The PDK used here is ASAP7 with modified .lib files: the timing, capacitance and power values were changed, while the .lef, .gds and wire RC files are unchanged. All results below are for the modified .lib, and differ from what the original PDK gives.

[config.mk]
export PLATFORM = asap7
export DESIGN_NAME = step_cmd_ctrl_flat
export DESIGN_NICKNAME = d
export VERILOG_FILES = /design/src/rtl/step_ctrl_pkg.sv /design/src/rtl/step_cmd_ctrl_if.sv /design/src/rtl/step_tick_gen.sv /design/src/rtl/step_cmd_ctrl.sv /design/src/flat_wrapper.sv
export SDC_FILE = /design/constraint.sdc
export NUM_CORES = 1
export LEC_CHECK = 0
export ABC_CLOCK_PERIOD_IN_PS = 480
export BUFFER_PORTS_ARGS = -buffer_cell BUFx2_ASAP7_75t_R
export CORE_ASPECT_RATIO = 0.9
export CORE_MARGIN = 2
export CORE_UTILIZATION = 36
export CORNER = TC
export CTS_CLUSTER_SIZE = 24
export DETAILED_ROUTE_END_ITERATION = 8
export HOLD_SLACK_MARGIN = 2.0
export RECOVER_POWER = 25
export SLEW_MARGIN = 20
export SYNTH_ARGS = -nofsm -noshare
export SYNTH_HDL_FRONTEND = slang
export SYNTH_SLANG_ARGS = --single-unit
export TC_NLDM_LIB_FILES = /design/modified/asap7sc7p5t_AO_RVT_TT_nldm_211120.lib /design/modified/asap7sc7p5t_INVBUF_RVT_TT_nldm_220122.lib /design/modified/asap7sc7p5t_OA_RVT_TT_nldm_211120.lib /design/modified/asap7sc7p5t_SIMPLE_RVT_TT_nldm_211120.lib /design/modified/asap7sc7p5t_SEQ_RVT_TT_nldm_220123.lib
[constraint.sdc]
# times in ps, capacitances in fF
create_clock -name clk -period 480 [get_ports clk]
set_input_delay 0 -clock clk [delete_from_list [all_inputs] [get_ports clk]]
set_output_delay 0 -clock clk [all_outputs]
set_load 0.5 [all_outputs]
[src/rtl/step_ctrl_pkg.sv]
// Shared encodings for the command-driven step controller.
package step_ctrl_pkg;

    typedef enum logic [1:0] {
        ST_IDLE = 2'b00,
        ST_RUN  = 2'b01,
        ST_DONE = 2'b10
    } state_t;

    localparam logic DIR_FWD = 1'b0;
    localparam logic DIR_REV = 1'b1;

endpackage

[src/rtl/step_cmd_ctrl_if.sv]
// Move-command valid/ready bus: direction plus unsigned step count.
interface step_cmd_ctrl_if #(
    parameter int CNT_W = 8
);
    logic             cmd_valid;
    logic             cmd_ready;
    logic             cmd_dir;
    logic [CNT_W-1:0] cmd_steps;

    modport master (output cmd_valid, output cmd_dir, output cmd_steps, input  cmd_ready);
    modport slave  (input  cmd_valid, input  cmd_dir, input  cmd_steps, output cmd_ready);
endinterface

[src/rtl/step_tick_gen.sv]
// DIV-cycle divider: counts 0..DIV-1 while enabled, tick high at DIV-1.
// Synchronous clear restarts the phase so the first step of a move lands
// exactly DIV cycles after the command handshake.
module step_tick_gen #(
    parameter int DIV = 4
) (
    input  logic clk,
    input  logic reset,
    input  logic clr,
    input  logic en,
    output logic tick
);
    localparam int W = $clog2(DIV);

    logic [W-1:0] cnt;

    assign tick = (cnt == W'(DIV - 1));

    // Divider count: clear wins, otherwise wrap at DIV-1 while enabled.
    always_ff @(posedge clk or posedge reset) begin
        if (reset)
            cnt <= '0;
        else if (clr)
            cnt <= '0;
        else if (en)
            cnt <= tick ? '0 : cnt + W'(1);
    end
endmodule

[src/rtl/step_cmd_ctrl.sv]
// Command-driven step controller for the 4-phase step sequencer.
// Accepts (dir, steps) moves, emits one-cycle step strobes every DIV clocks,
// tracks absolute position and pulses done when a move finishes.
// Optional feature: define STEP_CTRL_ABORT_EN to add the abort input.
module step_cmd_ctrl
    import step_ctrl_pkg::*;
#(
    parameter int CNT_W = 8,
    parameter int POS_W = 16,
    parameter int DIV   = 4
) (
    input  logic             clk,
    input  logic             reset,
    step_cmd_ctrl_if.slave   cmd,
`ifdef STEP_CTRL_ABORT_EN
    input  logic             abort,
`endif
    output logic             step,
    output logic             dir,
    output logic             busy,
    output logic             done,
    output logic [POS_W-1:0] pos
);
    state_t           state;
    logic [CNT_W-1:0] remaining;
    logic             tick;
    logic             accept;
    logic             abort_now;

    assign accept = cmd.cmd_valid && (state == ST_IDLE);

`ifdef STEP_CTRL_ABORT_EN
    // abort only has an effect while a move is running
    assign abort_now = abort && (state == ST_RUN);
`else
    assign abort_now = 1'b0;
`endif

    step_tick_gen #(.DIV(DIV)) u_tick (
        .clk   (clk),
        .reset (reset),
        .clr   (accept),
        .en    (state == ST_RUN),
        .tick  (tick)
    );

    // Output decode from the registered state.
    always_comb begin
        cmd.cmd_ready = (state == ST_IDLE);
        busy          = (state == ST_RUN);
        done          = (state == ST_DONE);
        step          = (state == ST_RUN) && tick;
    end

    // Move sequencing FSM with remaining-step counter and position accumulator.
    always_ff @(posedge clk or posedge reset) begin
        if (reset) begin
            state     <= ST_IDLE;
            dir       <= DIR_FWD;
            remaining <= '0;
            pos       <= '0;
        end else begin
            case (state)
                ST_IDLE: begin
                    if (cmd.cmd_valid) begin
                        dir       <= cmd.cmd_dir;
                        remaining <= cmd.cmd_steps;
                        state     <= (cmd.cmd_steps == '0) ? ST_DONE : ST_RUN;
                    end
                end
                ST_RUN: begin
                    if (tick) begin
                        remaining <= remaining - CNT_W'(1);
                        pos       <= (dir == DIR_REV) ? pos - POS_W'(1) : pos + POS_W'(1);
                        if (remaining == CNT_W'(1))
                            state <= ST_DONE;
                    end
                    // a step coinciding with abort is still issued and counted
                    if (abort_now)
                        state <= ST_DONE;
                end
                ST_DONE: state <= ST_IDLE;
                default: state <= ST_IDLE;
            endcase
        end
    end
endmodule

[src/flat_wrapper.sv]
// flat-port wrapper written by rule: the top's interface ports become plain ports
module step_cmd_ctrl_flat import step_ctrl_pkg::*;
#(
    parameter int CNT_W = 8,
    parameter int POS_W = 16,
    parameter int DIV   = 4
)
  (clk, reset, step, dir, busy, done, pos, cmd_cmd_valid, cmd_cmd_dir, cmd_cmd_steps, cmd_cmd_ready);
  step_cmd_ctrl_if #(.CNT_W(CNT_W)) cmd_i ();
  input  logic clk;
  input  logic reset;
  output logic step;
  output logic dir;
  output logic busy;
  output logic done;
  output logic [POS_W-1:0] pos;
  input wire logic [$bits(cmd_i.cmd_valid)-1:0] cmd_cmd_valid;
  input wire logic [$bits(cmd_i.cmd_dir)-1:0] cmd_cmd_dir;
  input wire logic [$bits(cmd_i.cmd_steps)-1:0] cmd_cmd_steps;
  output wire logic [$bits(cmd_i.cmd_ready)-1:0] cmd_cmd_ready;
  assign cmd_i.cmd_valid = cmd_cmd_valid;
  assign cmd_i.cmd_dir = cmd_cmd_dir;
  assign cmd_i.cmd_steps = cmd_cmd_steps;
  assign cmd_cmd_ready = cmd_i.cmd_ready;
  step_cmd_ctrl #(.CNT_W(CNT_W), .POS_W(POS_W), .DIV(DIV)) u_core (.clk(clk), .reset(reset), .cmd(cmd_i), .step(step), .dir(dir), .busy(busy), .done(done), .pos(pos));
endmodule
[asap7_excerpts/config.mk]
# Some lines of asap7/config.mk
# A value set with ?= is a default, which the design's own settings replace.
export DONT_USE_CELLS          = *x1p*_ASAP7* *xp*_ASAP7*
export DONT_USE_CELLS          += SDF* ICG*
export IO_PLACER_H             ?= M4
export IO_PLACER_V             ?= M5
export PLACE_DENSITY ?= 0.60
export MIN_ROUTING_LAYER       ?= M2
export MIN_CLK_ROUTING_LAYER   ?= M4
export MAX_ROUTING_LAYER       ?= M7
[asap7_excerpts/tech.lef]
# Some lines of asap7/lef/asap7_tech_1x_201209.lef
LAYER M1
  TYPE ROUTING ;
  DIRECTION VERTICAL ;
  PITCH 0.036 ;
  WIDTH 0.018 ;
END M1
LAYER M2
  TYPE ROUTING ;
  DIRECTION HORIZONTAL ;
  WIDTH 0.018 ;
  PITCH 0.045 0.036 ;
END M2
LAYER M3
  TYPE ROUTING ;
  DIRECTION VERTICAL ;
  PITCH 0.036 ;
  WIDTH 0.018 ;
END M3
LAYER M4
  TYPE ROUTING ;
  DIRECTION HORIZONTAL ;
  PITCH 0.048 ;
  WIDTH 0.024 ;
END M4
LAYER M5
  TYPE ROUTING ;
  DIRECTION VERTICAL ;
  PITCH 0.048 ;
  WIDTH 0.024 ;
END M5
LAYER M6
  TYPE ROUTING ;
  DIRECTION HORIZONTAL ;
  PITCH 0.064 ;
  WIDTH 0.032 ;
END M6
LAYER M7
  TYPE ROUTING ;
  DIRECTION VERTICAL ;
  PITCH 0.064 ;
  WIDTH 0.032 ;
  TYPE ROUTING ;
  DIRECTION VERTICAL ;
END M7
# Some lines of asap7/lef/asap7sc7p5t_28_R_1x_220121a.lef
SITE asap7sc7p5t
  CLASS CORE ;
  SIZE 0.054 BY 0.270 ;
END asap7sc7p5t
[asap7_excerpts/setRC.tcl]
# Some lines of asap7/setRC.tcl
# Resistance in kohm and capacitance in fF, per um of wire. Final timing uses extracted values instead.
set_layer_rc -layer M2 -resistance 4.62311E-02 -capacitance 1.84542E-01
set_layer_rc -layer M3 -resistance 3.63251E-02 -capacitance 1.53955E-01
set_layer_rc -layer M4 -resistance 2.03083E-02 -capacitance 1.89434E-01
set_layer_rc -layer M5 -resistance 1.93005E-02 -capacitance 1.71593E-01
set_layer_rc -layer M6 -resistance 1.18619E-02 -capacitance 1.76146E-01
set_layer_rc -layer M7 -resistance 1.25311E-02 -capacitance 1.47030E-01
set_wire_rc -signal -resistance 3.23151E-02 -capacitance 1.73323E-01
set_wire_rc -clock -resistance 5.13971E-02 -capacitance 1.44549E-01
[asap7_excerpts/modified/cells.lib]
/* modified .lib (not the original values) */
/* An excerpt, not the whole library; the values are the modified ones that the flow read. Cells:
   for some kinds of gate, the type with the most instances after synthesis of the first run. Some
   cells of the worst setup path after synthesis of the first run are included. Delay tables are
   given for some arcs of that path, cut to the rows and columns near its slews and loads. Where
   several tables fit an arc's edges, the slowest sets its delay; tables that set no delay on this
   path are left out. The other tables are samples, cut to their first index points. All files have
   the units and conditions of the first. Other cells, attributes and tables are omitted. */
/* /design/modified/asap7sc7p5t_AO_RVT_TT_nldm_211120.lib (modified) */
library (asap7sc7p5t_AO_RVT_TT_nldm_211120) {
  delay_model : table_lookup;
  capacitive_load_unit (1,ff);
  leakage_power_unit : "1pW";
  time_unit : "1ps";
  voltage_unit : "1V";
  nom_voltage : 0.7;
  lu_table_template (delay_template_7x7_x1) {
    variable_1 : input_net_transition;
    variable_2 : total_output_net_capacitance;
  }
  power_lut_template (power_template_7x7_x1) {
    variable_1 : input_transition_time;
    variable_2 : total_output_net_capacitance;
  }
  cell (AO21x1_ASAP7_75t_R) {
    area : 0.08748;
    leakage_power () {
      value : 41.2532;
    }
    pin (Y) {
      direction : output;
      function : "(A1 * A2) + (B)";
      timing () {
        related_pin : "B";
        timing_sense : positive_unate;
        timing_type : combinational;
        when : "(!A1 * A2)";
        cell_fall (delay_template_7x7_x1) {
          index_1 ("10, 20");
          index_2 ("0.72, 1.44, 2.88");
          values ( \
            "23.1613, 26.3654, 31.8921", \
            "25.8483, 29.031, 34.5668" \
          );
        }
      }
      internal_power () {
        related_pin : "B";
        when : "(!A1 * !A2)";
        rise_power (power_template_7x7_x1) {
          index_1 ("5, 10");
          index_2 ("0.72, 1.44, 2.88");
          values ( \
            "0.093997, 0.0977672, 0.100854", \
            "0.0901282, 0.0936854, 0.0968855" \
          );
        }
      }
    }
    pin (A1) {
      direction : input;
      capacitance : 0.461501;
    }
    pin (A2) {
      direction : input;
      capacitance : 0.473117;
    }
    pin (B) {
      direction : input;
      capacitance : 0.473712;
    }
  }
}
/* /design/modified/asap7sc7p5t_INVBUF_RVT_TT_nldm_220122.lib (modified) */
library (asap7sc7p5t_INVBUF_RVT_TT_nldm_211120) {
  lu_table_template (delay_template_7x7_x1) {
    variable_1 : input_net_transition;
    variable_2 : total_output_net_capacitance;
  }
  cell (BUFx2_ASAP7_75t_R) {
    area : 0.0729;
    leakage_power () {
      value : 58.6632;
    }
    pin (Y) {
      direction : output;
      function : "A";
      timing () {
        related_pin : "A";
        timing_sense : positive_unate;
        timing_type : combinational;
        cell_rise (delay_template_7x7_x1) {
          index_1 ("20, 40, 80");
          index_2 ("5.76, 11.52");
          values ( \
            "42.257, 57.6735", \
            "49.7447, 65.227", \
            "59.7841, 75.3497" \
          );
        }
      }
    }
    pin (A) {
      direction : input;
      capacitance : 0.534279;
    }
  }
  cell (INVx1_ASAP7_75t_R) {
    area : 0.04374;
    leakage_power () {
      value : 21.4867;
    }
    pin (Y) {
      direction : output;
      function : "!A";
      timing () {
        related_pin : "A";
        timing_sense : negative_unate;
        timing_type : combinational;
        cell_rise (delay_template_7x7_x1) {
          index_1 ("10, 20, 40");
          index_2 ("2.88, 5.76");
          values ( \
            "23.3724, 38.7963", \
            "28.5722, 43.8176", \
            "38.1187, 53.9486" \
          );
        }
      }
    }
    pin (A) {
      direction : input;
      capacitance : 0.508341;
    }
  }
}
/* /design/modified/asap7sc7p5t_OA_RVT_TT_nldm_211120.lib (modified) */
library (asap7sc7p5t_OA_RVT_TT_nldm_211120) {
  lu_table_template (delay_template_7x7_x1) {
    variable_1 : input_net_transition;
    variable_2 : total_output_net_capacitance;
  }
  cell (OA21x2_ASAP7_75t_R) {
    area : 0.10206;
    leakage_power () {
      value : 88.911;
    }
    pin (Y) {
      direction : output;
      function : "(A1 * B) + (A2 * B)";
      timing () {
        related_pin : "A2";
        timing_sense : positive_unate;
        timing_type : combinational;
        cell_fall (delay_template_7x7_x1) {
          index_1 ("40, 80, 160, 320");
          index_2 ("1.44, 2.88");
          values ( \
            "53.8227, 59.2914", \
            "67.3987, 73.2039", \
            "86.4117, 92.649", \
            "112.222, 119.25" \
          );
        }
      }
    }
    pin (A1) {
      direction : input;
      capacitance : 0.571325;
    }
    pin (A2) {
      direction : input;
      capacitance : 0.602438;
    }
    pin (B) {
      direction : input;
      capacitance : 0.589834;
    }
  }
}
/* /design/modified/asap7sc7p5t_SIMPLE_RVT_TT_nldm_211120.lib (modified) */
library (asap7sc7p5t_SIMPLE_RVT_TT_nldm_211120) {
  lu_table_template (delay_template_7x7_x1) {
    variable_1 : input_net_transition;
    variable_2 : total_output_net_capacitance;
  }
  power_lut_template (power_template_7x7_x1) {
    variable_1 : input_transition_time;
    variable_2 : total_output_net_capacitance;
  }
  cell (AND2x2_ASAP7_75t_R) {
    area : 0.08748;
    leakage_power () {
      value : 67.4037;
    }
    pin (Y) {
      direction : output;
      function : "(A * B)";
      timing () {
        related_pin : "A";
        timing_sense : positive_unate;
        timing_type : combinational;
        cell_rise (delay_template_7x7_x1) {
          index_1 ("5, 10, 20");
          index_2 ("1.44, 2.88, 5.76");
          values ( \
            "16.6784, 19.7538, 25.0972", \
            "17.718, 20.7842, 26.1481", \
            "19.6994, 22.7604, 28.1106" \
          );
        }
      }
    }
    pin (A) {
      direction : input;
      capacitance : 0.473659;
    }
    pin (B) {
      direction : input;
      capacitance : 0.515796;
    }
  }
  cell (FAx1_ASAP7_75t_R) {
    area : 0.20412;
    leakage_power () {
      value : 157.02;
    }
    pin (CON) {
      direction : output;
      function : "(!A * !B) + (!A * !CI) + (!B * !CI)";
      timing () {
        related_pin : "A";
        timing_sense : negative_unate;
        timing_type : combinational;
        when : "(!B * CI)";
        cell_fall (delay_template_7x7_x1) {
          index_1 ("40, 80, 160");
          index_2 ("1.44, 2.88");
          values ( \
            "45.0997, 59.3644", \
            "56.5146, 72.992", \
            "72.6108, 92.9414" \
          );
        }
      }
    }
    pin (SN) {
      direction : output;
      function : "(A * B * !CI) + (A * !B * CI) + (!A * B * CI) + (!A * !B * !CI)";
    }
    pin (A) {
      direction : input;
      capacitance : 1.82696;
    }
    pin (B) {
      direction : input;
      capacitance : 1.99671;
    }
    pin (CI) {
      direction : input;
      capacitance : 1.49446;
    }
  }
  cell (NAND2x1_ASAP7_75t_R) {
    area : 0.08748;
    leakage_power () {
      value : 46.5301;
    }
    pin (Y) {
      direction : output;
      function : "(!A) + (!B)";
      timing () {
        related_pin : "A";
        timing_sense : negative_unate;
        timing_type : combinational;
        cell_rise (delay_template_7x7_x1) {
          index_1 ("5, 10, 20");
          index_2 ("0.72, 1.44");
          values ( \
            "9.85825, 12.6742", \
            "11.4879, 14.3963", \
            "14.9632, 17.8168" \
          );
        }
      }
    }
    pin (A) {
      direction : input;
      capacitance : 0.910968;
    }
    pin (B) {
      direction : input;
      capacitance : 0.911105;
    }
  }
  cell (NOR2x1_ASAP7_75t_R) {
    area : 0.08748;
    leakage_power () {
      value : 44.3139;
    }
    pin (Y) {
      direction : output;
      function : "(!A * !B)";
      timing () {
        related_pin : "A";
        timing_sense : negative_unate;
        timing_type : combinational;
        cell_rise (delay_template_7x7_x1) {
          index_1 ("5, 10");
          index_2 ("0.72, 1.44, 2.88");
          values ( \
            "12.8197, 16.695, 24.3296", \
            "14.8966, 18.8025, 26.4767" \
          );
        }
      }
    }
    pin (A) {
      direction : input;
      capacitance : 0.710966;
    }
    pin (B) {
      direction : input;
      capacitance : 0.722198;
    }
  }
  cell (OR4x1_ASAP7_75t_R) {
    area : 0.10206;
    leakage_power () {
      value : 36.419;
    }
    pin (Y) {
      direction : output;
      function : "(A) + (B) + (C) + (D)";
      timing () {
        related_pin : "D";
        timing_sense : positive_unate;
        timing_type : combinational;
        cell_fall (delay_template_7x7_x1) {
          index_1 ("5, 10, 20");
          index_2 ("0.72, 1.44");
          values ( \
            "33.7401, 37.4852", \
            "34.6698, 38.4034", \
            "36.3851, 40.1379" \
          );
        }
      }
    }
    pin (A) {
      direction : input;
      capacitance : 0.429246;
    }
    pin (B) {
      direction : input;
      capacitance : 0.397336;
    }
    pin (C) {
      direction : input;
      capacitance : 0.394399;
    }
    pin (D) {
      direction : input;
      capacitance : 0.408407;
    }
  }
  cell (TIEHIx1_ASAP7_75t_R) {
    area : 0.04374;
    leakage_power () {
      value : 0.42088;
    }
    pin (H) {
      direction : output;
      function : "1";
    }
  }
  cell (XNOR2x1_ASAP7_75t_R) {
    area : 0.17496;
    pin (Y) {
      direction : output;
      function : "(A * B) + (!A * !B)";
      timing () {
        related_pin : "B";
        timing_sense : negative_unate;
        timing_type : combinational;
        when : "!A";
        cell_rise (delay_template_7x7_x1) {
          index_1 ("10, 20, 40");
          index_2 ("0.72, 1.44");
          values ( \
            "11.8479, 14.8611", \
            "14.3924, 17.6117", \
            "18.072, 21.8955" \
          );
        }
      }
    }
    pin (A) {
      direction : input;
      capacitance : 1.07889;
    }
    pin (B) {
      direction : input;
      capacitance : 1.07661;
    }
  }
  cell (XNOR2x2_ASAP7_75t_R) {
    area : 0.16038;
    leakage_power () {
      value : 163.211;
    }
    pin (Y) {
      direction : output;
      function : "(A * B) + (!A * !B)";
      internal_power () {
        related_pin : "B";
        when : "!A";
        rise_power (power_template_7x7_x1) {
          index_1 ("5, 10, 20");
          index_2 ("1.44, 2.88, 5.76");
          values ( \
            "0.430928, 0.437826, 0.444603", \
            "0.427444, 0.434056, 0.440585", \
            "0.422314, 0.428925, 0.435826" \
          );
        }
      }
    }
    pin (A) {
      direction : input;
      capacitance : 0.690585;
    }
    pin (B) {
      direction : input;
      capacitance : 0.667647;
    }
  }
}
/* /design/modified/asap7sc7p5t_SEQ_RVT_TT_nldm_220123.lib (modified) */
library (asap7sc7p5t_SEQ_RVT_TT_nldm_220123) {
  lu_table_template (delay_template_7x7) {
    variable_1 : input_net_transition;
    variable_2 : total_output_net_capacitance;
  }
  power_lut_template (passive_power_template_7x1) {
    variable_1 : input_transition_time;
  }
  cell (DFFASRHQNx1_ASAP7_75t_R) {
    area : 0.37908;
    leakage_power () {
      value : 115.422;
    }
    pin (QN) {
      direction : output;
      function : "IQN";
      timing () {
        related_pin : "CLK";
        timing_sense : non_unate;
        timing_type : rising_edge;
        cell_fall (delay_template_7x7) {
          index_1 ("5, 10");
          index_2 ("0.72, 1.44, 2.88");
          values ( \
            "46.5615, 51.7384, 59.8223", \
            "48.0847, 53.2735, 61.3614" \
          );
        }
      }
    }
    pin (CLK) {
      direction : input;
      capacitance : 0.481415;
      internal_power () {
        when : "(!D * !RESETN * !SETN * !QN)";
        rise_power (passive_power_template_7x1) {
          index_1 ("5, 10");
          values ( \
            "0.333767, 0.330135" \
          );
        }
      }
    }
    pin (D) {
      direction : input;
      capacitance : 0.584146;
    }
    pin (RESETN) {
      direction : input;
      capacitance : 0.769382;
    }
    pin (SETN) {
      direction : input;
      capacitance : 1.12263;
    }
    ff (IQN,IQNN) {
      clear : "!SETN";
      clocked_on : "CLK";
      next_state : "!D";
      preset : "!RESETN";
    }
  }
}
Results with the modified .lib:
# == After elaboration in Yosys (flattened, before gate mapping) ==
# Index checks and enable logic that the tools add are counted.
# Widths: inputs -> output; s select.
# totals
output_inout_bits,21
register_bits,29
elab_cells,38
# op_classes
n_addsub,4
eq_ne,7
muxes,12
reduce_logical,10
# op_table
operator,n
$add 16x1->16 const B,1
$mux 16,1
$mux 8,2
$pmux 8 s2,1
$sub 16x1->16 const B,1
$mux 2,7
$eq 8x1->1 const B,1
$logic_not 8->1,1
$sub 8x1->8 const B,1
$reduce_and 3->1,2
$eq 2x2->1 const B,2
$ne 2x1->1 const B,2
$pmux 2 s2,1
$reduce_and 2->1,2
$reduce_bool 2->1,2
$add 2x1->2 const B,1
$eq 2x1->1 const B,1
$logic_and 1x1->1,2
$logic_not 2->1,1
$ne 2x2->1 const B,1

# == Logic depth before layout (Yosys ltp) ==
# Gate-level depths: netlist of the first run.
# depth
depth_word,4
ltp_mapped,10
mapped_depth_nobuf,9

# == By module ==
# A second synthesis of the first run with hierarchy kept.
# hier_totals
cells_unflattened,252
hier_area_um2,32.878
# by_module_without_submodules
module,n_inst,area_each_um2,seq_area_each_um2,cells_per_inst
step_cmd_ctrl,1,31.289,10.235,240
step_tick_gen,1,1.589,0.758,12

# == Least setup slack after synthesis of the first run ==
# No wires, ideal clock.
# synth_path
path_kind,register to register
startpoint,register u_core.dir
endpoint,register u_core.pos[12]
required_time_ps,456.5
arrival_time_ps,430.3
n_path_buf,1
slack_ps,26.2
path_stages_with_launch,11
cell_sequence,DFFASRHQNx1 INVx1 BUFx2 FAx1 OA21x2 AO21x1 OR4x1 AO21x1 OR4x1 AO21x1 XNOR2x1
# synth_between
elab_chain_cells,1
# synth_rtl
element,line,rtl
start: declaration,step_cmd_ctrl.sv:19,"output logic dir,"
start signal: assignment,step_cmd_ctrl.sv:66,dir <= cmd.cmd_dir;
$mux 16,step_cmd_ctrl.sv:74,pos <= (dir == DIR_REV) ? pos - POS_W'(1) : pos + POS_W'(1);
end signal: assignment,step_cmd_ctrl.sv:74,
end: declaration,step_cmd_ctrl.sv:22,output logic [POS_W-1:0] pos
# No other way between the ends.
# A chain may end at the register's enable or synchronous reset.

# == Worst setup path in the final report of the first run ==
# layout_path
startpoint,register u_core.pos[0]
endpoint,register u_core.pos[12]
# layout_between
elab_chain_cells,2
word_cells_on_any_way,3
classes_between,add/sub: 2; mux: 1
# layout_rtl
element,line
$add 16x1->16 or $sub 16x1->16 (tied branches),step_cmd_ctrl.sv:74
$mux 16 *,step_cmd_ctrl.sv:74
# Mark *: on every way between the ends. The rest lies on a longest branch, timed or not.

# == The excerpt's cells in the synthesized netlist of the first run ==
# synth_cells_by_type
cell_type,n,total_area_um2
AO21x1,34,2.974
DFFASRHQNx1,29,10.993
INVx1,22,0.962
XNOR2x2,14,2.245
AND2x2,14,1.225
OA21x2,11,1.123
OR4x1,11,1.123
NOR2x1,8,0.700
NAND2x1,7,0.612
BUFx2,6,0.437
XNOR2x1,5,0.875
FAx1,1,0.204
TIEHIx1,1,0.044
types not in the excerpt (21),73,7.509
all cells,236,31.026

# == Cell delays on the worst setup path before layout of the first run ==
# No wires, ideal clock.
# synth_launch
path_kind,register to register
launch_clk_at_ps,0.0
# synth_arcs
cell_type,arc,edges,in_slew_ps,fanout,output_load_fF,arc_delay_ps,out_arrival_ps
DFFASRHQNx1,CLK->QN,rise->fall,0.0,5,2.56,56.5,56.5
INVx1,A->Y,fall->rise,31.9,9,3.69,38.6,95.1
BUFx2,A->Y,rise->rise,51.8,11,7.09,56.3,151.4
FAx1,A->CON,rise->fall,47.4,5,2.68,59.9,211.2
OA21x2,A2->Y,fall->fall,81.8,1,0.47,63.9,275.2
AO21x1,B->Y,fall->fall,16.9,3,1.55,28.6,303.8
OR4x1,D->Y,fall->fall,16.6,2,0.88,36.6,340.4
AO21x1,A2->Y,fall->fall,14.3,1,0.41,21.3,361.7
OR4x1,D->Y,fall->fall,8.8,1,0.47,33.2,394.9
AO21x1,A2->Y,fall->fall,11.6,1,1.08,23.4,418.3
XNOR2x1,B->Y,fall->rise,12.9,1,0.58,12.0,430.3
# synth_path_end
arrival_time_ps,430.3
required_time_ps,456.5
slack_ps,26.2

Results with the modified .lib:
==> results of run 1 <==
[registers in the layout, indices dropped and copies added, names as in the netlist]
register           flops
u_core.pos            16
u_core.state           2
u_core.dir             1
u_core.remaining       8
u_core.u_tick.cnt      2
[cells in the mapped netlist, drive strengths merged]
cell and instances:
BUF 13, AND4 9, TIEHI 1, OAI22 2, INV 31, AO22 1, OAI21 4, OR3 6
XNOR2 19, NOR2 8, OR5 6, AND5 3, OR4 11, OA21 11, NAND2 9, XOR2 1
AO21 35, AND2 14, AND3 11, AOI21 4, OA211 1, FA 1, OR2 3, AO32 3
DFFASRHQN 29
[cell type report]
type / instances / share of cell area
multi-input cells: 162 / 0.457
flip-flops and latches: 29 / 0.292
repair buffers: 57 / 0.111
well taps: 64 / 0.0496
inverters: 31 / 0.0415
tie cells: 29 / 0.0337
clock buffers: 5 / 0.00969
clock inverters: 3 / 0.00504
[report_power, final]
group / switching, mW / internal [mW] / total, mW
clock network: 0.0267 / 0.0120 / 0.0387
logic: 0.128 / 0.154 / 0.282
registers: 0.0563 / 0.146 / 0.203
[worst max-delay path: stages, from the launching register on]
cell and delay [ps]:
DFFASRHQNx1 79, INVx1 41, FAx1 71, OA21x2 66, AO21x1 30, OR4x1 38, AO21x1 22, OR4x1 34
AO21x1 24, XNOR2x1 12
[worst max-delay path by stage]
stage	endpoint	depth (start not counted)	start	slack (ps)
3_3_place_gp	u_core.pos[12]$_DFFE_PP0P_	9	u_core.pos[0]$_DFFE_PP0P_	57
6_report	u_core.pos[12]$_DFFE_PP0P_	9	u_core.pos[0]$_DFFE_PP0P_	44
2_1_floorplan	u_core.pos[12]$_DFFE_PP0P_	10	u_core.dir$_DFFE_PP0P_	26
3_5_place_dp	u_core.pos[12]$_DFFE_PP0P_	9	u_core.pos[0]$_DFFE_PP0P_	48
4_1_cts	u_core.pos[12]$_DFFE_PP0P_	9	u_core.pos[0]$_DFFE_PP0P_	43
5_1_grt	u_core.pos[12]$_DFFE_PP0P_	9	u_core.pos[0]$_DFFE_PP0P_	30
[metal layers]
metal / routed length [um] / GRT usage
M7: 0 / 0
M5: 34 / 0.0181
M4: 56 / 0.0143
M6: 0 / 0
M3: 308 / 0.0878
M2: 268 / 0.104
[through the flow]
stage                     utilization  instances  power (mW)  setup WS (ps)  hold WS [ps]
after floorplan                     -        264       0.442           26.2          13.3
after global placement          0.422        350       0.482           57.1          40.1
after detailed placement        0.422        350       0.484           48.3          40.1
after CTS                       0.448        380       0.526           43.1          4.70
after global routing            0.448        380       0.548           30.4          3.45
final                           0.448        380       0.524           43.7          8.79
[kinds of logic after synthesis]
family / Yosys count / share of synthesized area
XOR/XNOR: 20 / 0.106
adder cells (fa/ha/maj): 1 / 0.00658
flip-flops: 29 / 0.354
other: 1 / 0.00141
AND/OR/NAND/NOR: 80 / 0.247
buffers and inverters: 44 / 0.0907
AO/OA/AOI/OAI: 61 / 0.194
==> results.toml, run 1 <==
[route]
via_per_inst = 6.44
drcViolationCount = 0
vias = 2446
drt_first_pass_iters = 4
drt-total-wl_um = 667
wl_per_cell_um = 1.76
final_antenna_net_count = 0
drt-initial-drc-count = 70

[setup_path]
crit_path_end_kind = "flip-flop"
worst_r2r_endpoint = "u_core.pos[12]$_DFFE_PP0P_"
worstPathArrival_ps = 489
cp.required_ps = 532
worstPathMaxFanout = 8
cp-start-kind = "flip-flop"
r2r_slack_ps = 44
timing.rr.start = "u_core.pos[0]$_DFFE_PP0P_"
rr_worst_depth = 9
worstSetupPathType = "flip-flop to flip-flop"

[worst_hold_path]
hold_start = "cmd_cmd_valid"
whs_endpoint = "u_core.dir$_DFFE_PP0P_"
hold_path.class = "input pin to flip-flop"
hold_depth = 4

[floorplanning]
rows = 32
boundaryPins = 33
fp.dieH_um = 12.8
start_util = 0.369
core_area_um2 = 84.0
die-area_um2 = 177
chipWidth_um = 13.8

[global_routing]
grt_usage = 0.0461
grt_max_degree = 30
grt_pass1_wl_um = 1070
grt_pass1_vias = 2181
grt-ovfl-total = 0

[cts]
cts_max_level = 2
postCtsSetupRepairBufs = 0
cts_hold_repair.buffers = 22
insertion_delay_ps = 70
clk_pin_slew_ps = 41
post_cts_resized = 0
cts_tree = "done"
cts_buffer_depth = 2
cts_sinks = 29
cts_buffers = 5
cts-root-buf = "BUFx2"

[finish]
antenna_cells = 0
multi_input_area_um2 = 17.2
nNetsFinal = 328
syn_to_final_growth_pct = 21.2
final_common_cell = "BUFx2"
drive_gt1_frac = 0.380
final_area_um2 = 37.6
layout_common_cells = "BUFx2 (60), AO21x1 (34), DFFASRHQNx1 (29), TIEHIx1 (29), INVx1 (23)"
ff_latch_area_um2 = 11.0
num-fill-cells = 483

[yosys]
synthTopCellsByArea = "DFFASRHQNx1 (35%), AO21x1 (9.6%), XNOR2x2 (7.2%)"
syn_area_um2 = 31.0
synth_seq_cells = 29
syn_avg_cell_area_um2 = 0.131
synth_top_cell_area_share = 0.354
ys_seq_area_frac = 0.354
yosysUniqueCellTypes = 34
syn_inst = 236
yosys.area.top_type = "DFFASRHQNx1"
yosysWarnings = 1

[timing]
finClkSkew_ps = 6.35
max_freq_mhz = 2290
setup_tns_ps = 0
period_needed_ps = 436
post-route-period-util = 0.909
rsz0062_at_grt = "false"
setup_viol = 0
worst_slew_pin_slew_ps = 179
hold_violations = 0
slew_headroom = 0.441
slew_viol_final = 0

[power_and_ir_drop]
power.density_nw_per_um2 = 13900
irDropWorstVdd_mv = 2.67
power.leakage_nw = 11.5

[status]
status = "completed"

[run]
drv_cap = 0

[placement]
postPlaceCellArea_um2 = 35.5
io_buffer_count = 32
globalplace.congestion = 0.545
place_hpwl_um = 486
Power figures use the tool's default switching activity.
==> inputs of run 2 (changes only) <==
--- a/config.mk
+++ b/config.mk
@@ -7,6 +7,9 @@
 export LEC_CHECK = 0
 export ABC_CLOCK_PERIOD_IN_PS = 480
 export BUFFER_PORTS_ARGS = -buffer_cell BUFx2_ASAP7_75t_R
+export CAP_MARGIN = 20
+export CELL_PAD_IN_SITES_DETAIL_PLACEMENT = 1
+export CELL_PAD_IN_SITES_GLOBAL_PLACEMENT = 1
 export CORE_ASPECT_RATIO = 0.9
 export CORE_MARGIN = 2
 export CORE_UTILIZATION = 36
@@ -14,6 +17,7 @@
 export CTS_CLUSTER_SIZE = 24
 export DETAILED_ROUTE_END_ITERATION = 8
 export HOLD_SLACK_MARGIN = 2.0
+export PLACE_DENSITY_LB_ADDON = 0.1
 export RECOVER_POWER = 25
 export SLEW_MARGIN = 20
 export SYNTH_ARGS = -nofsm -noshare
Results with the modified .lib:
==> results.toml, run 2 (synthesis results as in run 1) <==
[status]
status = "completed"

[cts]
cts_max_level = 2
cts_hold_repair.buffers = 23
clk_pin_slew_ps = 41
cts_tree = "done"
cts_buffers = 5
cts_buffer_depth = 2
cts_sinks = 29
post_cts_resized = 0
cts-root-buf = "BUFx2"
insertion_delay_ps = 71
postCtsSetupRepairBufs = 0

[timing]
hold_violations = 0
setup_tns_ps = 0
slew_headroom = 0.437
setup_viol = 0
worst_slew_pin_slew_ps = 180
slew_viol_final = 0
period_needed_ps = 435
post-route-period-util = 0.907
rsz0062_at_grt = "false"
max_freq_mhz = 2300
finClkSkew_ps = 6.64

[setup_path]
cp-startpoint = "u_core.pos[0]$_DFFE_PP0P_"
worstPathMaxFanout = 8
critPathBufInv = 1
worstSetupPathType = "flip-flop to flip-flop"
crit_path_end_kind = "flip-flop"
worstPathArrival_ps = 488
cp.required_ps = 533
path_cells = "INVx1 -> FAx1 -> OA21x2 -> AO21x1 -> OR4x1 -> AO21x1 -> OR4x1 -> AO21x1 -> XNOR2x1"
timing.rr.start = "u_core.pos[0]$_DFFE_PP0P_"
cp_common_cell = "AO21x1"
cp_slowest_cell = "DFFASRHQNx1"
critPathMaxStageDelay_ps = 79
cp-start-kind = "flip-flop"
cp_top_family = "compound AO/OA/AOI/OAI gates"

[global_routing]
grt_pass1_vias = 2286
grt_pass1_wl_um = 1120
grt_max_degree = 30
grt_usage = 0.0488
grt-ovfl-total = 0

[power_and_ir_drop]
p_switching_mw = 0.211
internal_power_mw = 0.314
clockPowerShare = 0.075
seqPwrFrac = 0.386
swShare = 0.402
power.leakage_nw = 11.5
combPwrFrac = 0.539
power.density_nw_per_um2 = 13900
irDropWorstVdd_mv = 2.34

[worst_hold_path]
hold_start = "cmd_cmd_steps[4]"
hold_path.class = "input pin to flip-flop"

[floorplanning]
rows = 32
chipWidth_um = 13.8
boundaryPins = 33
die-area_um2 = 177
fp.dieH_um = 12.8
start_util = 0.369
core_area_um2 = 84.0

[finish]
largestRegisters = "u_core.pos (16), u_core.remaining (8)"
layout_common_cells = "BUFx2 (61), AO21x1 (34), DFFASRHQNx1 (29), TIEHIx1 (29), INVx1 (23)"
final_common_cell = "BUFx2"
final_cells = 381
nNetsFinal = 329
multi_input_area_um2 = 17.2
largest_reg_flops = 16
ff_latch_area_um2 = 11.0
antenna_cells = 0
syn_to_final_growth_pct = 21.4
num-fill-cells = 587
drive_gt1_frac = 0.382
regMostFlops = "u_core.pos"

[placement]
globalplace.congestion = 0.540
place_hpwl_um = 512
io_buffer_count = 32
placedCellCount = 350

[route]
drcViolationCount = 0
vias = 2359
drt-total-wl_um = 703
final_antenna_net_count = 0
via_per_inst = 6.19
wl_per_cell_um = 1.85
drt_first_pass_iters = 2
drt-initial-drc-count = 73

[run]
drv_cap = 0
run 2: cell types whose count changed in the layout (fill, tap and decap cells not counted):
| cell | change |
|---|---|
| BUFx2 | +1 |
| INVx4 | -1 |
| INVx2 | -1 |
| INVx3 | +2 |
run 2: final cells by class:
type / instances / area share
Clock buffer: 5 / 0.00967
Multi-Input combinational cell: 162 / 0.456
Tap cell: 64 / 0.0495
Tie cell: 29 / 0.0337
Sequential cell: 29 / 0.292
Timing Repair Buffer: 58 / 0.113
Inverter: 31 / 0.0414
Clock inverter: 3 / 0.00503
run 2: worst reg2reg max path, stage by stage (launching register included):
cell         delay, ps
DFFASRHQNx1         79
INVx1               40
FAx1                71
OA21x2              67
AO21x1              30
OR4x1               38
AO21x1              23
OR4x1               34
AO21x1              24
XNOR2x1             12
run 2: routing by layer:
layer,track usage,part of all wire,wire length [um]
M3,0.0885,0.45,315
M6,0,0,0
M5,0.0172,0.037,26
M4,0.0203,0.070,49
M2,0.112,0.44,311
M7,0,0,0
run 2: power groups by stage:
| stage | combinational [mW] | clock, mW | sequential (mW) |
|---|---|---|---|
| 4_1_cts | 0.286 | 0.0408 | 0.203 |
| 3_5_place_dp | 0.280 | 0 | 0.206 |
| 6_report | 0.283 | 0.0391 | 0.202 |
| 2_1_floorplan | 0.257 | 0 | 0.185 |
| 3_3_place_gp | 0.279 | 0 | 0.206 |
| 5_1_grt | 0.300 | 0.0441 | 0.208 |
run 2: per-stage QoR:
| stage | cell area (um^2) | total power, mW | worst slack [ps] | util | hold slack, ps |
|---|---|---|---|---|---|
| floorplan | 32.3 | 0.442 | 26.2 | - | 13.3 |
| global placement | 35.5 | 0.485 | 55.4 | 0.422 | 40.2 |
| detailed placement | 35.5 | 0.486 | 49.3 | 0.422 | 40.1 |
| CTS | 37.7 | 0.529 | 44.8 | 0.449 | 4.43 |
| global route | 37.7 | 0.552 | 27.2 | 0.449 | 2.51 |
| finish | 37.7 | 0.524 | 44.6 | 0.449 | 6.56 |
run 2: worst paths after layout:
kind,end,slack [ps],cells past startpoint
min in group asynchronous,u_core.dir$_DFFE_PP0P_,27,4
max reg2reg,u_core.pos[12]$_DFFE_PP0P_,45,9
max,u_core.pos[12]$_DFFE_PP0P_,45,9
min reg2reg,u_core.pos[15]$_DFFE_PP0P_,49,1
max in group asynchronous,u_core.pos[13]$_DFFE_PP0P_,415,4
min,u_core.remaining[4]$_DFFE_PP0P_,7,5
==> inputs of run 3 (changes only) <==
--- a/config.mk
+++ b/config.mk
@@ -17,7 +17,7 @@
 export CTS_CLUSTER_SIZE = 24
 export DETAILED_ROUTE_END_ITERATION = 8
 export HOLD_SLACK_MARGIN = 2.0
-export PLACE_DENSITY_LB_ADDON = 0.1
+export PLACE_DENSITY = 0.72
 export RECOVER_POWER = 25
 export SLEW_MARGIN = 20
 export SYNTH_ARGS = -nofsm -noshare
Results with the modified .lib:
==> results.toml, run 3 (synthesis results as in run 1) <==
[route]
via_per_inst = 6.44
vias = 2455
drt-total-wl_um = 719
drcViolationCount = 0
drt_first_pass_iters = 3
final_antenna_net_count = 0
drt-initial-drc-count = 67
wl_per_cell_um = 1.89

[cts]
insertion_delay_ps = 71
cts_tree = "done"
cts-root-buf = "BUFx2"
cts_hold_repair.buffers = 23
cts_sinks = 29
postCtsSetupRepairBufs = 0
cts_buffers = 5
clk_pin_slew_ps = 41
cts_buffer_depth = 2
cts_max_level = 2
post_cts_resized = 0

[setup_path]
r2r_slack_ps = 45
rr_worst_depth = 9
worstPathMaxFanout = 8
worst_r2r_endpoint = "u_core.pos[12]$_DFFE_PP0P_"
cp-start-kind = "flip-flop"
crit_path_end_kind = "flip-flop"
cp-startpoint = "u_core.pos[0]$_DFFE_PP0P_"
cp.required_ps = 534
worstPathArrival_ps = 488
worstSetupPathType = "flip-flop to flip-flop"
timing.rr.start = "u_core.pos[0]$_DFFE_PP0P_"

[placement]
post-place-ws_ps = 47.8
io_buffer_count = 32
place_hpwl_um = 513
globalplace.congestion = 0.558
placedCellCount = 350
postPlaceCellArea_um2 = 35.5

[timing]
fin_ws_ps = 45.2
setup_viol = 0
fin_hold_ws_ps = 7.02
slew_headroom = 0.444
post-route-period-util = 0.906
hold_violations = 0
max_freq_mhz = 2300
rsz0062_at_grt = "false"
period_needed_ps = 435
worst_slew_pin_slew_ps = 178
slew_viol_final = 0
finClkSkew_ps = 5.72
setup_tns_ps = 0

[global_routing]
grt_usage = 0.0507
grt-ovfl-total = 0
grt_max_degree = 30
grt_pass1_vias = 2426
grt_pass1_wl_um = 1190

[worst_hold_path]
whs_endpoint = "u_core.remaining[1]$_DFFE_PP0P_"
hold_path.class = "input pin to flip-flop"
hold_depth = 5
hold_start = "cmd_cmd_steps[1]"

[finish]
antenna_cells = 0
final_area_um2 = 37.7
final_common_cell = "BUFx2"
largestRegisters = "u_core.pos (16), u_core.remaining (8)"
post-route-util = 0.449
syn_to_final_growth_pct = 21.4
final_cells = 381
layout_common_cells = "BUFx2 (61), AO21x1 (34), DFFASRHQNx1 (29), TIEHIx1 (29), INVx1 (23)"
nNetsFinal = 329
largest_reg_flops = 16
regMostFlops = "u_core.pos"
drive_gt1_frac = 0.382

[run]
drv_cap = 0

[power_and_ir_drop]
power.density_nw_per_um2 = 14000
total_power_mw = 0.526
power.leakage_nw = 11.5
irDropWorstVdd_mv = 2.44

[floorplanning]
chipWidth_um = 13.8
boundaryPins = 33
die-area_um2 = 177
core_area_um2 = 84.0
start_util = 0.369
fp.dieH_um = 12.8
rows = 32

[status]
status = "completed"
## run 3: cell counts in the layout (fill, tap and decap cells not counted)
Identical to the previous run, type by type.
## run 3: routing by layer
layer | global-route usage | vias to the layer above | wire length (um)
M1 | - | 939 | -
M2 | 0.107 | 1392 | 288
M3 | 0.102 | 95 | 348
M4 | 0.0170 | 27 | 46
M5 | 0.0204 | 2 | 35
M6 | 0 | 0 | 0
M7 | 0 | - | 0
## run 3: cell type report
class                   instances  area (um^2)
multi-input cells             162         17.2
flip-flops and latches         29         11.0
clock inverters                 3        0.190
repair buffers                 58         4.26
well taps                      64         1.87
fillers                       567         46.3
inverters                      31         1.56
clock buffers                   5        0.365
tie cells                      29         1.27
## run 3: how the worst max path moves through the flow
stage                     depth (start not counted)  slack, ps                          to
after floorplan                                  10         26  u_core.pos[12]$_DFFE_PP0P_
after detailed placement                          9         48  u_core.pos[12]$_DFFE_PP0P_
after global routing                              9         26  u_core.pos[12]$_DFFE_PP0P_
final                                             9         45  u_core.pos[12]$_DFFE_PP0P_
after CTS                                         9         42  u_core.pos[12]$_DFFE_PP0P_
after global placement                            9         54  u_core.pos[12]$_DFFE_PP0P_
## run 3: report_power, final
| group | internal (mW) | switching, mW |
|---|---|---|
| Combinational | 0.155 | 0.129 |
| Clock | 0.0122 | 0.0271 |
| Sequential | 0.146 | 0.0564 |
## run 3: worst max-delay path, cell delays in order, from the launching register on
cell	delay, ps
DFFASRHQNx1	80
INVx1	40
FAx1	70
OA21x2	66
AO21x1	30
OR4x1	39
AO21x1	22
OR4x1	34
AO21x1	24
XNOR2x1	12
